--- config.mk ---
export PLATFORM = asap7
export DESIGN_NAME = register
export DESIGN_NICKNAME = d
export VERILOG_FILES = /design/src/rtl/register_pkg.sv /design/src/rtl/register_parity.sv /design/src/rtl/register.sv
export SDC_FILE = /design/constraint.sdc
export NUM_CORES = 1
export LEC_CHECK = 0
export BUFFER_PORTS_ARGS = -buffer_cell BUFx2_ASAP7_75t_R
export CORE_AREA = 1.2 1.2 5.3 5.5
export CORNER = BC
export DETAILED_ROUTE_END_ITERATION = 8
export DIE_AREA = 0 0 6.5 6.7
export HOLD_SLACK_MARGIN = 8.0
export PLACE_DENSITY = 0.67
export RECOVER_POWER = 25
export SYNTH_ARGS = -nofsm -noshare
export SYNTH_HDL_FRONTEND = slang
export SYNTH_SLANG_ARGS = --single-unit
--- constraint.sdc ---
# times in ps, capacitances in fF
create_clock -name clk -period 155 [get_ports clk]
set_input_delay 0 -clock clk [delete_from_list [all_inputs] [get_ports clk]]
set_output_delay 0 -clock clk [all_outputs]
set_load 3 [all_outputs]
--- src/rtl/register_pkg.sv ---
// Shared constants and the parity helper for the register block.
package register_pkg;

    localparam int REG_DEFAULT_W = 8;

    // Even parity of a value zero-extended to 64 bits.
    function automatic logic parity_even(input logic [63:0] data);
        return ^data;
    endfunction

endpackage

--- src/rtl/register_parity.sv ---
// Registered even parity of the next value of the data register.
module register_parity
    import register_pkg::*;
#(
    parameter int             N           = REG_DEFAULT_W,
    parameter logic [N-1:0]   RESET_VALUE = {N{1'b0}}
) (
    input  logic         clk,
    input  logic         rst_n,
    input  logic [N-1:0] data_nxt,
    output logic         par
);

    logic [63:0] reset_ext_s;
    logic [63:0] data_ext_s;

    assign reset_ext_s = 64'(RESET_VALUE);
    assign data_ext_s  = 64'(data_nxt);

    // Parity tracks the same edge as the data flops it describes.
    always_ff @(posedge clk) begin
        if (!rst_n) begin
            par <= parity_even(reset_ext_s);
        end else begin
            par <= parity_even(data_ext_s);
        end
    end

endmodule

--- src/rtl/register.sv ---
// Loadable N-bit register with clear and a load-seen flag.
// Optional registered parity output enabled by macro REGISTER_PARITY_EN.
module register
    import register_pkg::*;
#(
    parameter int             N           = REG_DEFAULT_W,
    parameter logic [N-1:0]   RESET_VALUE = {N{1'b0}}
) (
    input  logic         clk,
    input  logic         rst_n,
    input  logic         ld,
    input  logic         clr,
    input  logic [N-1:0] in,
    output logic [N-1:0] out,
`ifdef REGISTER_PARITY_EN
    output logic         par,
`endif
    output logic         vld
);

    logic [N-1:0] data_nxt_s;
    logic         vld_nxt_s;

    // Clear beats load; otherwise hold.
    always_comb begin
        data_nxt_s = out;
        vld_nxt_s  = vld;
        if (clr) begin
            data_nxt_s = {N{1'b0}};
            vld_nxt_s  = 1'b0;
        end else if (ld) begin
            data_nxt_s = in;
            vld_nxt_s  = 1'b1;
        end else begin
            data_nxt_s = out;
            vld_nxt_s  = vld;
        end
    end

    // Data and flag flops; reset overrides clear and load.
    always_ff @(posedge clk) begin
        if (!rst_n) begin
            out <= RESET_VALUE;
            vld <= 1'b0;
        end else begin
            out <= data_nxt_s;
            vld <= vld_nxt_s;
        end
    end

`ifdef REGISTER_PARITY_EN
    register_parity #(
        .N           (N),
        .RESET_VALUE (RESET_VALUE)
    ) u_parity (
        .clk      (clk),
        .rst_n    (rst_n),
        .data_nxt (data_nxt_s),
        .par      (par)
    );
`endif

endmodule

--- asap7_excerpts/config.mk ---
# Excerpt of asap7/config.mk
# A value set with ?= is a default, which the design's own settings replace.
export DONT_USE_CELLS          = *x1p*_ASAP7* *xp*_ASAP7*
export DONT_USE_CELLS          += SDF* ICG*
export IO_PLACER_H             ?= M4
export IO_PLACER_V             ?= M5
export MIN_ROUTING_LAYER       ?= M2
export MIN_CLK_ROUTING_LAYER   ?= M4
export MAX_ROUTING_LAYER       ?= M7
--- asap7_excerpts/tech.lef ---
# Excerpt of asap7/lef/asap7_tech_1x_201209.lef
LAYER M2
  TYPE ROUTING ;
  DIRECTION HORIZONTAL ;
  WIDTH 0.018 ;
  PITCH 0.045 0.036 ;
END M2
LAYER M3
  TYPE ROUTING ;
  DIRECTION VERTICAL ;
  PITCH 0.036 ;
  WIDTH 0.018 ;
END M3
LAYER M4
  TYPE ROUTING ;
  DIRECTION HORIZONTAL ;
  PITCH 0.048 ;
  WIDTH 0.024 ;
END M4
LAYER M5
  TYPE ROUTING ;
  DIRECTION VERTICAL ;
  PITCH 0.048 ;
  WIDTH 0.024 ;
END M5
LAYER M6
  TYPE ROUTING ;
  DIRECTION HORIZONTAL ;
  PITCH 0.064 ;
  WIDTH 0.032 ;
END M6
LAYER M7
  TYPE ROUTING ;
  DIRECTION VERTICAL ;
  PITCH 0.064 ;
  WIDTH 0.032 ;
  TYPE ROUTING ;
  DIRECTION VERTICAL ;
END M7
# Excerpt of asap7/lef/asap7sc7p5t_28_R_1x_220121a.lef
SITE asap7sc7p5t
  CLASS CORE ;
  SIZE 0.054 BY 0.270 ;
END asap7sc7p5t
--- asap7_excerpts/setRC.tcl ---
# Excerpt of asap7/setRC.tcl
# Resistance in kohm and capacitance in fF, per um of wire. Final timing uses extracted values instead.
set_layer_rc -layer M2 -resistance 4.62311E-02 -capacitance 1.84542E-01
set_layer_rc -layer M3 -resistance 3.63251E-02 -capacitance 1.53955E-01
set_layer_rc -layer M4 -resistance 2.03083E-02 -capacitance 1.89434E-01
set_layer_rc -layer M5 -resistance 1.93005E-02 -capacitance 1.71593E-01
set_layer_rc -layer M6 -resistance 1.18619E-02 -capacitance 1.76146E-01
set_layer_rc -layer M7 -resistance 1.25311E-02 -capacitance 1.47030E-01
set_wire_rc -signal -resistance 3.23151E-02 -capacitance 1.73323E-01
set_wire_rc -clock -resistance 5.13971E-02 -capacitance 1.44549E-01
--- asap7_excerpts/cells.lib ---
/* An excerpt, not the whole library; the values are those that the flow read. Cells: for some kinds
   of gate, the type with the most total area after synthesis of run 1. Some cells of the worst
   setup path after layout of run 1 are included. Some of that path's arcs have their delay table,
   with only the index points near the path's slews and loads. All files have the units and
   conditions of the first. Everything else is left out. */
/* asap7/lib/NLDM/asap7sc7p5t_INVBUF_RVT_FF_nldm_220122.lib.gz */
library (asap7sc7p5t_INVBUF_RVT_FF_nldm_211120) {
  delay_model : table_lookup;
  capacitive_load_unit (1,ff);
  leakage_power_unit : "1pW";
  time_unit : "1ps";
  voltage_unit : "1V";
  nom_temperature : 0;
  nom_voltage : 0.77;
  operating_conditions (PVT_0P77V_0C) {
    process : 1;
    temperature : 0;
    voltage : 0.77;
  }
  lu_table_template (delay_template_7x7_x1) {
    variable_1 : input_net_transition;
    variable_2 : total_output_net_capacitance;
  }
  cell (BUFx2_ASAP7_75t_R) {
    area : 0.0729;
    pin (Y) {
      direction : output;
      function : "A";
      timing () {
        related_pin : "A";
        timing_sense : positive_unate;
        timing_type : combinational;
        cell_rise (delay_template_7x7_x1) {
          index_1 ("5, 10, 20");
          index_2 ("2.88, 5.76");
          values ( \
            "15.1458, 19.2469", \
            "16.6819, 20.7855", \
            "19.4002, 23.4934" \
          );
        }
      }
    }
    pin (A) {
      direction : input;
      capacitance : 0.577042;
    }
  }
  cell (INVx1_ASAP7_75t_R) {
    area : 0.04374;
    pin (Y) {
      direction : output;
      function : "!A";
      timing () {
        related_pin : "A";
        timing_sense : negative_unate;
        timing_type : combinational;
        cell_rise (delay_template_7x7_x1) {
          index_1 ("20, 40, 80");
          index_2 ("0.72, 1.44");
          values ( \
            "8.68634, 11.5546", \
            "11.5826, 15.3862", \
            "15.5679, 20.7902" \
          );
        }
      }
    }
    pin (A) {
      direction : input;
      capacitance : 0.683716;
    }
  }
}
/* asap7/lib/NLDM/asap7sc7p5t_OA_RVT_FF_nldm_211120.lib.gz */
library (asap7sc7p5t_OA_RVT_FF_nldm_211120) {
  cell (OA211x2_ASAP7_75t_R) {
    area : 0.11664;
    leakage_power () {
      value : 109.87;
    }
    pin (Y) {
      direction : output;
      function : "(A1 * B * C) + (A2 * B * C)";
    }
    pin (A1) {
      direction : input;
      capacitance : 0.541166;
    }
    pin (A2) {
      direction : input;
      capacitance : 0.570419;
    }
    pin (B) {
      direction : input;
      capacitance : 0.437017;
    }
    pin (C) {
      direction : input;
      capacitance : 0.447261;
    }
  }
}
/* asap7/lib/NLDM/asap7sc7p5t_SIMPLE_RVT_FF_nldm_211120.lib.gz */
library (asap7sc7p5t_SIMPLE_RVT_FF_nldm_250407) {
  cell (NOR2x1_ASAP7_75t_R) {
    area : 0.08748;
    cell_leakage_power : 45.8729;
    leakage_power () {
      value : 45.8729;
    }
    pin (Y) {
      direction : output;
      function : "(!A * !B)";
    }
    pin (A) {
      direction : input;
      capacitance : 1.08944;
    }
    pin (B) {
      direction : input;
      capacitance : 1.10419;
    }
  }
}
/* asap7/lib/NLDM/asap7sc7p5t_SEQ_RVT_FF_nldm_220123.lib */
library (asap7sc7p5t_SEQ_RVT_FF_nldm_220123) {
  lu_table_template (delay_template_7x7) {
    variable_1 : input_net_transition;
    variable_2 : total_output_net_capacitance;
  }
  cell (DFFHQNx1_ASAP7_75t_R) {
    area : 0.2916;
    leakage_power () {
      value : 150.698;
    }
    pin (QN) {
      direction : output;
      function : "IQN";
      timing () {
        related_pin : "CLK";
        timing_sense : non_unate;
        timing_type : rising_edge;
        cell_fall (delay_template_7x7) {
          index_1 ("5, 10, 20");
          index_2 ("1.44, 2.88");
          values ( \
            "35.789, 41.5655", \
            "37.3171, 43.095", \
            "40.0331, 45.8049" \
          );
        }
      }
    }
    pin (CLK) {
      direction : input;
      capacitance : 0.52201;
    }
    pin (D) {
      direction : input;
      capacitance : 0.62135;
    }
    ff (IQN,IQNN) {
      clocked_on : "CLK";
      next_state : "!D";
    }
  }
}
-- Use of the excerpt's cells after synthesis of run 1
- instances and area (cell type ; number ; total area (sq um)):
    DFFHQNx1 ; 9 ; 2.624
    OA211x2 ; 9 ; 1.050
    NOR2x1 ; 8 ; 0.700
    INVx1 ; 10 ; 0.437
    types not in the excerpt (3) ; 9 ; 0.904
    all cells ; 45 ; 5.715

-- Worst setup path after layout of run 1, arc by arc
With extracted wires. A load is pins plus wire; the timer also models wire resistance, so a delay can differ from the table's value at that load.
- path kind: reg2out
- clock arrival at the launching flip-flop: 28.4 ps
- arcs (cell type ; arc ; transitions ; input wire delay (ps) ; input slew (ps) ; fanout ; load (fF) ; cell delay (ps)):
    DFFHQNx1 ; CLK -> QN ; rise -> fall ; 0.0 ; 13.4 ; 2 ; 1.91 ; 40.1
    INVx1 ; A -> Y ; fall -> rise ; 0.1 ; 20.2 ; 1 ; 0.78 ; 8.9
    BUFx2 ; A -> Y ; rise -> rise ; 0.1 ; 10.3 ; 1 ; 3.41 ; 17.3
- data arrival time: 95.4 ps
- required time: 155.0 ps
- slack: 59.6 ps

==> metrics.yaml, run 1 <==
swShare_pct: 24.49
vdd_drop_max_uv: 5663
rsz0062_at_grt: "false"
ant_nets: 0
grt_pass1_wl_um: 196
gr-total-overflow: 0
dpl.hpwl_um: 84.20
worstSetupStartpoint: "out[1]$_SDFFE_PP0P_"
reg2reg_from: "out[3]$_SDFFE_PP0P_"
worstSetupPathType: "reg2out"
synth_warnings: 1
p_sw_mw: 0.04717
gp_congestion: 0.4471
min_path_type: "in2reg"
startpoint_type: "flip-flop"
worstPathCellList: "INVx1 > BUFx2"
static-leakage-power_nw: 5.558
num_rows: 15
intPower_mw: 0.1455
cts.htree.levels: 1
cap_violations: 0
avgSynthCellArea_um2: 0.1270
via_per_inst: 4.325
crit_path_top_delay_cell: "DFFHQNx1"
cp_max_fo: 2
synth_nets: 57
cts_buffers: 3
power_mw: 0.1926
cts_sinks: 9
most-common-layout-cells: "BUFx2 (40), INVx1 (10), OA211x2 (9), DFFHQNx1 (9), NOR2x1 (8)"
portBuffers: 20
finalCriticalPeriod_ps: 95.37
slew_violations: 0
drt_iter0_markers: 6
path_clk_slew_ps: 13
worstMarginPinSlew_ps: 52.81
hold_buffers: 16
die_w_um: 6.500
final_common_cell: "BUFx2"
worstPathArrival_ps: 95
io_pins: 21
die-area_um2: 43.55
yosysTopAreaCell: "DFFHQNx1"
max_slew_margin_pct: 83.50
synthToLayoutAreaGrowth_pct: 63.79
grt_pass1_vias: 508
drive_gt1_share_pct: 67.86
synth_top_area_share_pct: 45.92
setup_viol: 0
fin_crit_sh_pct: 61.53
cp-end-kind: "output port"
routed_wl_um: 115
clkPwrFrac_pct: 33.9
cts_setup_buffers: 0
nNetsFinal: 97
comb_power_share_pct: 17.9
min_from: "ld"
diodes: 0
fmax_ghz: 10.49
synth_cells: 45
ctsRootBufferMaster: "BUFx2"
insertion_delay_ps: 28
ys_types: 7
core_um2: 16.40
drcViolationCount: 0
post_cts_resized: 0
wl_per_cell_um: 1.009
netlist_area_um2: 5.715
num_vias: 493
die_h_um: 6.700
synthTopCellsByArea: "DFFHQNx1 (46%), OA211x2 (18%), NOR2x1 (12%)"
fin_skew_ps: 0
ys_seq_area_share_pct: 45.92
powerDensity_nw_per_um2: 20580
power_frac_seq_pct: 48.2
tns_ps: 0
clk_path_buf_depth: 2
outcome: "finished clean"
final_hold_viol_count: 0
start_util_pct: 34.84
ys_ff_latch: 9
fillCellCount: 99
grt_max_degree: 18
grt.total_usage_pct: 3.725
cts_tree: "built"
firstDrtPassIters: 2
worstPathRequired_ps: 155
max_stage_delay_ps: 40
==> per-layer routing <==
metal  routed length [µm]  track usage (%)
M5                     11            3.292
M6                      0                0
M2                     45            6.838
M7                      0                0
M4                      8            1.455
M3                     49            6.936
==> critical path: cells and delay by family (launching register included) <==
family	cells	cell delay [ps]
flip-flops	1	40
buffers and inverters	2	26
==> flip-flops by register name (all words and copies together) (netlist names) <==
signal  count
out         8
vld         1
==> logic make-up (layout without fill, tap and decap cells) <==
family,after synthesis,count (layout),synth area share (%)
AND/OR/NAND/NOR,16,16,25.51
AO/OA/AOI/OAI,9,9,18.37
flip-flops,9,9,45.92
buffers and inverters,11,50,10.20
==> metrics by stage <==
| step | instance area (µm²) | hold WS, ps | worst slack (ps) | cells | utilization, % |
|---|---|---|---|---|---|
| 6_report | 9.360 | 12.67 | 59.63 | 114 | 57.07 |
| 5_1_grt | 9.360 | 13.49 | 55.44 | 114 | 57.07 |
| 4_1_cts | 9.360 | 11.98 | 59.05 | 114 | 57.07 |
| 3_5_place_dp | 7.902 | 34.50 | 67.32 | 94 | 48.18 |
| 3_3_place_gp | 7.902 | 34.21 | 68.17 | 94 | 48.18 |
| 2_1_floorplan | 5.715 | 13.88 | 71.85 | 45 | - |
==> final timing paths <==
path	endpoint	slack, ps	cells past startpoint
min reg2reg	vld$_SDFFE_PP0P_	52	2
max reg2reg	out[3]$_SDFFE_PP0P_	63	3
min	vld$_SDFFE_PP0P_	13	2
max	out[1]	60	2
==> power groups by stage <==
stage,logic [mW],clock network [mW],registers [mW]
detailed placement,0.0275,0,0.0957
finish,0.0345,0.0653,0.0929
global route,0.0364,0.0696,0.0930
global placement,0.0274,0,0.0956
CTS,0.0347,0.0661,0.0929
floorplan,0.0169,0,0.0955
==> synth_stat cells, drive strengths merged <==
cell type,n
DFFHQN,9
OA211,9
AND2,8
BUF,1
INV,10
NOR2,8
==> cell type report <==
| type | instances | area [µm²] | share of cell area (%) |
|---|---|---|---|
| Multi-Input combinational cell | 25 | 2.508 | 26.79 |
| Tap cell | 30 | 0.8748 | 9.346 |
| Sequential cell | 9 | 2.624 | 28.04 |
| Clock buffer | 4 | 0.2916 | 3.115 |
| Inverter | 10 | 0.4374 | 4.673 |
| Timing Repair Buffer | 36 | 2.624 | 28.04 |
Note: power is estimated with default switching activity, not from simulation.
==> run 2, diff against run 1 <==
--- a/config.mk
+++ b/config.mk
@@ -11,7 +11,7 @@
 export DETAILED_ROUTE_END_ITERATION = 8
 export DIE_AREA = 0 0 6.5 6.7
 export HOLD_SLACK_MARGIN = 8.0
-export PLACE_DENSITY = 0.67
+export PLACE_DENSITY = 0.69
 export RECOVER_POWER = 25
 export SYNTH_ARGS = -nofsm -noshare
 export SYNTH_HDL_FRONTEND = slang
==> constraint.sdc (replaced) <==
# times in ps, capacitances in fF
create_clock -name clk -period 85 [get_ports clk]
set_input_delay 0 -clock clk [delete_from_list [all_inputs] [get_ports clk]]
set_output_delay 0 -clock clk [all_outputs]
set_load 3 [all_outputs]
==> run 2 against run 1 <==
  * The run now ends with setup timing unresolved
  * Cell count up 1.8%
  * Core utilization up 2.5 points
  * Clock-buffer cell count unchanged
  * Sequential share of layout area down 1.2 points
  * First-iteration DRC count up 100%
  * Wire length up 7.0%
  * Sequential power up 82%
  * Sequential cell count unchanged
  * Largest cell class is now non-clock buffers
  * Highest routed layer unchanged
==> metrics.yaml, run 2 (synthesis results as in run 1) <==
insertion_delay_ps: 28
max_slew_margin_pct: 83.53
path_clk_slew_ps: 14
grt.total_usage_pct: 4.018
static-leakage-power_nw: 6.573
die_w_um: 6.500
setup_viol: 17
reg2regPathDepth: 3
synthToLayoutAreaGrowth_pct: 70.93
cap_violations: 0
wl_per_cell_um: 1.060
cts.htree.levels: 1
drt_iter0_markers: 12
cp_max_fo: 2
finalCriticalPeriod_ps: 91.59
reg2reg_slack_ps: -2
io_pins: 21
multi_input_area_um2: 2.508
reg_top3: "out x8, vld x1"
min_path_type: "in2reg"
reg2reg_from: "out[2]$_SDFFE_PP0P_"
placed_cell_area_um2: 7.902
via_per_inst: 4.405
clk_path_buf_depth: 2
power_mw: 0.3568
vdd_drop_max_uv: 8630
register_area_um2: 2.624
design_area_um2: 9.769
nNetsFinal: 99
start_util_pct: 34.84
largest_reg_flops: 8
top_register: "out"
violations: "setup timing"
cts_buffers: 3
drive_gt1_share_pct: 68.60
core_um2: 16.40
drcViolationCount: 0
startpoint_type: "flip-flop"
worstPathArrival_ps: 92
worst_slack_ps: -6.593
dpl.hpwl_um: 88.20
slew_violations: 0
gr-total-overflow: 0
grt_pass1_wl_um: 212
rsz0062_at_grt: "true"
most-common-layout-cells: "BUFx2 (24), BUFx3 (18), INVx1 (10), OA211x2 (9), DFFHQNx1 (9)"
fmax_ghz: 10.92
num_rows: 15
die_h_um: 6.700
diodes: 0
die-area_um2: 43.55
fillCellCount: 88
worstMarginPinSlew_ps: 52.69
cp-end-kind: "output port"
gp_congestion: 0.4503
final_hold_viol_count: 0
worstSetupPathType: "reg2out"
min_from: "clr"
cts_tree: "built"
cts_sinks: 9
firstDrtPassIters: 3
portBuffers: 20
worstPathRequired_ps: 85
grt_max_degree: 18
num_vias: 511
fin_crit_sh_pct: 107.8
ant_nets: 0
grt_pass1_vias: 552
routed_wl_um: 123
regToRegEndpoint: "out[2]$_SDFFE_PP0P_"
fin_skew_ps: 0
ctsRootBufferMaster: "BUFx2"
powerDensity_nw_per_um2: 36530
final_common_cell: "BUFx2"
outcome: "finished, violations left"
whs_path_depth: 3
hold_end: "out[7]$_SDFFE_PP0P_"
## run 2: worst max path at each step
| stage | startpoint | end | slack (ps) | depth (start not counted) |
|---|---|---|---|---|
| finish | out[1]$_SDFFE_PP0P_ | out[1] | -7 | 2 |
| CTS | out[1]$_SDFFE_PP0P_ | out[1] | -7 | 2 |
| detailed placement | ld | out[4]$_SDFFE_PP0P_ | -3 | 3 |
| global placement | ld | out[4]$_SDFFE_PP0P_ | -1 | 3 |
| floorplan | vld$_SDFFE_PP0P_ | vld$_SDFFE_PP0P_ | 2 | 2 |
| global route | out[5]$_SDFFE_PP0P_ | out[5] | -11 | 2 |
## run 2: worst max-delay path: stages (launching register included)
cell,delay (ps)
DFFHQNx1,40
INVx1,8
BUFx3,15
## run 2: repair_timing
| action | in CTS | in global routing |
|---|---|---|
| setup endpoints to repair | 9 | 17 |
| endpoints found under the hold margin | 9 | 0 |
| hold buffers | 9 | 0 |
| setup buffers | 9 | 0 |
| resized for setup | 9 | 0 |
## run 2: routing by layer
metal  global-route usage (%)  wire, µm  vias to the layer above
M1                          -         -                      223
M2                      6.947        41                      247
M3                      7.088        53                       27
M4                      3.104        14                       14
M5                      2.984        14                        0
M6                          0         0                        0
M7                          0         0                        -
## run 2: layout make-up
class                      instances  share of cell area [%]
multi-input combinational         25                   25.67
inverter                          10                   4.478
sequential                         9                   26.87
clock buffer                       4                   2.985
timing repair buffer              38                   31.04
tap                               30                   8.955
## run 2: power breakdown
| part | switching [mW] | internal [mW] |
|---|---|---|
| registers | 0.00282 | 0.166 |
| clock network | 0.0560 | 0.0622 |
| logic | 0.0276 | 0.0422 |
| total | 0.0865 | 0.270 |
## run 2: per-stage QoR
step / utilization (%) / hold WS, ps / std cells / TNS, ps / setup slack [ps]
after floorplan: - / 13.88 / 45 / 0 / 1.845
after global placement: 48.18 / 34.39 / 94 / -4.359 / -1.357
after detailed placement: 48.18 / 34.37 / 94 / -13.27 / -2.764
after CTS: 59.56 / 12.51 / 116 / -64.66 / -6.946
after global routing: 59.56 / 12.07 / 116 / -123.2 / -10.92
final: 59.56 / 12.48 / 116 / -60.14 / -6.593
==> run 3, diff against run 2 <==
--- a/config.mk
+++ b/config.mk
@@ -8,6 +8,7 @@
 export BUFFER_PORTS_ARGS = -buffer_cell BUFx2_ASAP7_75t_R
 export CORE_AREA = 1.2 1.2 5.3 5.5
 export CORNER = BC
+export CTS_BUF_LIST = BUFx4_ASAP7_75t_R BUFx8_ASAP7_75t_R
 export DETAILED_ROUTE_END_ITERATION = 8
 export DIE_AREA = 0 0 6.5 6.7
 export HOLD_SLACK_MARGIN = 8.0
==> run 3 against run 2 <==
  * The flow still finishes with violations (setup timing)
  * Clock power increased by 42%
  * Global-route usage is the same
  * Largest cell class unchanged
  * Critical endpoint unchanged
  * Sequential share of layout area decreased by 0.70 points
  * Clock skew is the same
  * Worst setup slack worse by 6.3 ps
  * First-iteration DRC count decreased by 75%
  * Sequential cell count unchanged
  * Power increased by 15%
==> metrics.yaml, run 3 (synthesis results as in run 1) <==
outcome: "finished, violations left"
violations: "setup timing"
firstDrtPassIters: 2
gr-total-overflow: 0
powerDensity_nw_per_um2: 40800
swShare_pct: 21.45
core_um2: 16.40
nNetsFinal: 101
vdd_drop_max_uv: 9779
power_frac_seq_pct: 41.3
static-leakage-power_nw: 6.790
cp_max_fo: 2
num_vias: 523
place_inst: 94
fmax_ghz: 10.22
reg2reg_slack_ps: -2
max_stage_delay_ps: 40
setup_viol: 17
die-area_um2: 43.55
clk_path_buf_depth: 2
routed_wl_um: 123
comb_power_share_pct: 17.5
intPower_mw: 0.3215
top_register: "out"
reg_top3: "out x8, vld x1"
grt.total_usage_pct: 4.018
insertion_delay_ps: 35
synthToLayoutAreaGrowth_pct: 75.52
fin_skew_ps: 0
portBuffers: 20
startpoint_type: "flip-flop"
ctsRootBufferMaster: "BUFx4"
rsz0062_at_grt: "true"
die_w_um: 6.500
io_pins: 21
worstMarginPinSlew_ps: 53.55
die_h_um: 6.700
final_hold_viol_count: 0
slew_violations: 0
finalCriticalPeriod_ps: 97.86
path_clk_slew_ps: 11
fin_cells: 118
max_slew_margin_pct: 83.27
num_rows: 15
largest_reg_flops: 8
crit_path_top_delay_cell: "DFFHQNx1"
final_common_cell: "BUFx2"
worstPathArrival_ps: 98
wl_per_cell_um: 1.042
p_sw_mw: 0.08777
cap_violations: 0
worstPathRequired_ps: 85
diodes: 0
drcViolationCount: 0
gp_congestion: 0.4503
via_per_inst: 4.432
power_mw: 0.4093
cts.htree.levels: 1
grt_max_degree: 18
worstPathCellList: "INVx1 > BUFx3"
cp-end-kind: "output port"
dpl.hpwl_um: 88.20
drt_iter0_markers: 3
worstSetupPathType: "reg2out"
cts_buffers: 3
fin_crit_sh_pct: 115.1
grt_pass1_wl_um: 217
min_path_type: "in2reg"
grt_pass1_vias: 573
ant_nets: 0
cts_tree: "built"
worst_slack_ps: -12.86
start_util_pct: 34.84
clkPwrFrac_pct: 41.2
drive_gt1_share_pct: 69.32
cts_sinks: 9
most-common-layout-cells: "BUFx2 (22), BUFx3 (18), INVx1 (10), OA211x2 (9), DFFHQNx1 (9)"
## run 3: power by group through the flow
stage               clock network [mW]  logic [mW]  registers (mW)
floorplan                            0      0.0309           0.174
CTS                              0.170      0.0720           0.169
finish                           0.168      0.0717           0.169
global route                     0.177      0.0752           0.169
detailed placement                   0      0.0503           0.175
global placement                     0      0.0499           0.174
## run 3: worst paths after layout
kind | start | to | depth (start not counted)
max reg2reg | out[3]$_SDFFE_PP0P_ | out[3]$_SDFFE_PP0P_ | 3
min | in[1] | out[1]$_SDFFE_PP0P_ | 4
min reg2reg | vld$_SDFFE_PP0P_ | vld$_SDFFE_PP0P_ | 3
max | out[1]$_SDFFE_PP0P_ | out[1] | 2
## run 3: timing repair
item                       4_1_cts  5_1_grt
hold endpoints to repair         9        0
hold buffers                    11        0
gates resized for setup          9        0
setup endpoints to repair        9       17
setup buffers                    9        0
## run 3: cell type report
type / count / area, µm²
Timing Repair Buffer: 40 / 3.178
Fill cell: 85 / 6.371
Clock buffer: 4 / 0.4082
Inverter: 10 / 0.4374
Tap cell: 30 / 0.8748
Multi-Input combinational cell: 25 / 2.508
Sequential cell: 9 / 2.624
## run 3: layer usage
layer | up-vias | wire length, µm | global-route usage, %
M6 | 0 | 0 | 0
M7 | - | 0 | 0
M5 | 0 | 11 | 2.572
M4 | 12 | 15 | 3.201
M2 | 251 | 42 | 7.290
M3 | 33 | 53 | 7.012
M1 | 227 | - | -
## run 3: metrics by stage
step	hold slack, ps	setup WS (ps)	util (%)	instance area, µm²	setup TNS, ps
after global routing	8.875	-15.95	61.16	10.03	-166.5
after floorplan	13.88	1.845	-	5.715	0
after CTS	8.971	-12.75	61.16	10.03	-115.1
final	8.938	-12.86	61.16	10.03	-113.5
after detailed placement	34.37	-2.764	48.18	7.902	-13.27
after global placement	34.39	-1.357	48.18	7.902	-4.359
## run 3: worst max-delay path: cells and delay by family (launching register included)
family                 cells  cell delay [ps]
buffers and inverters      2               23
DFF                        1               40
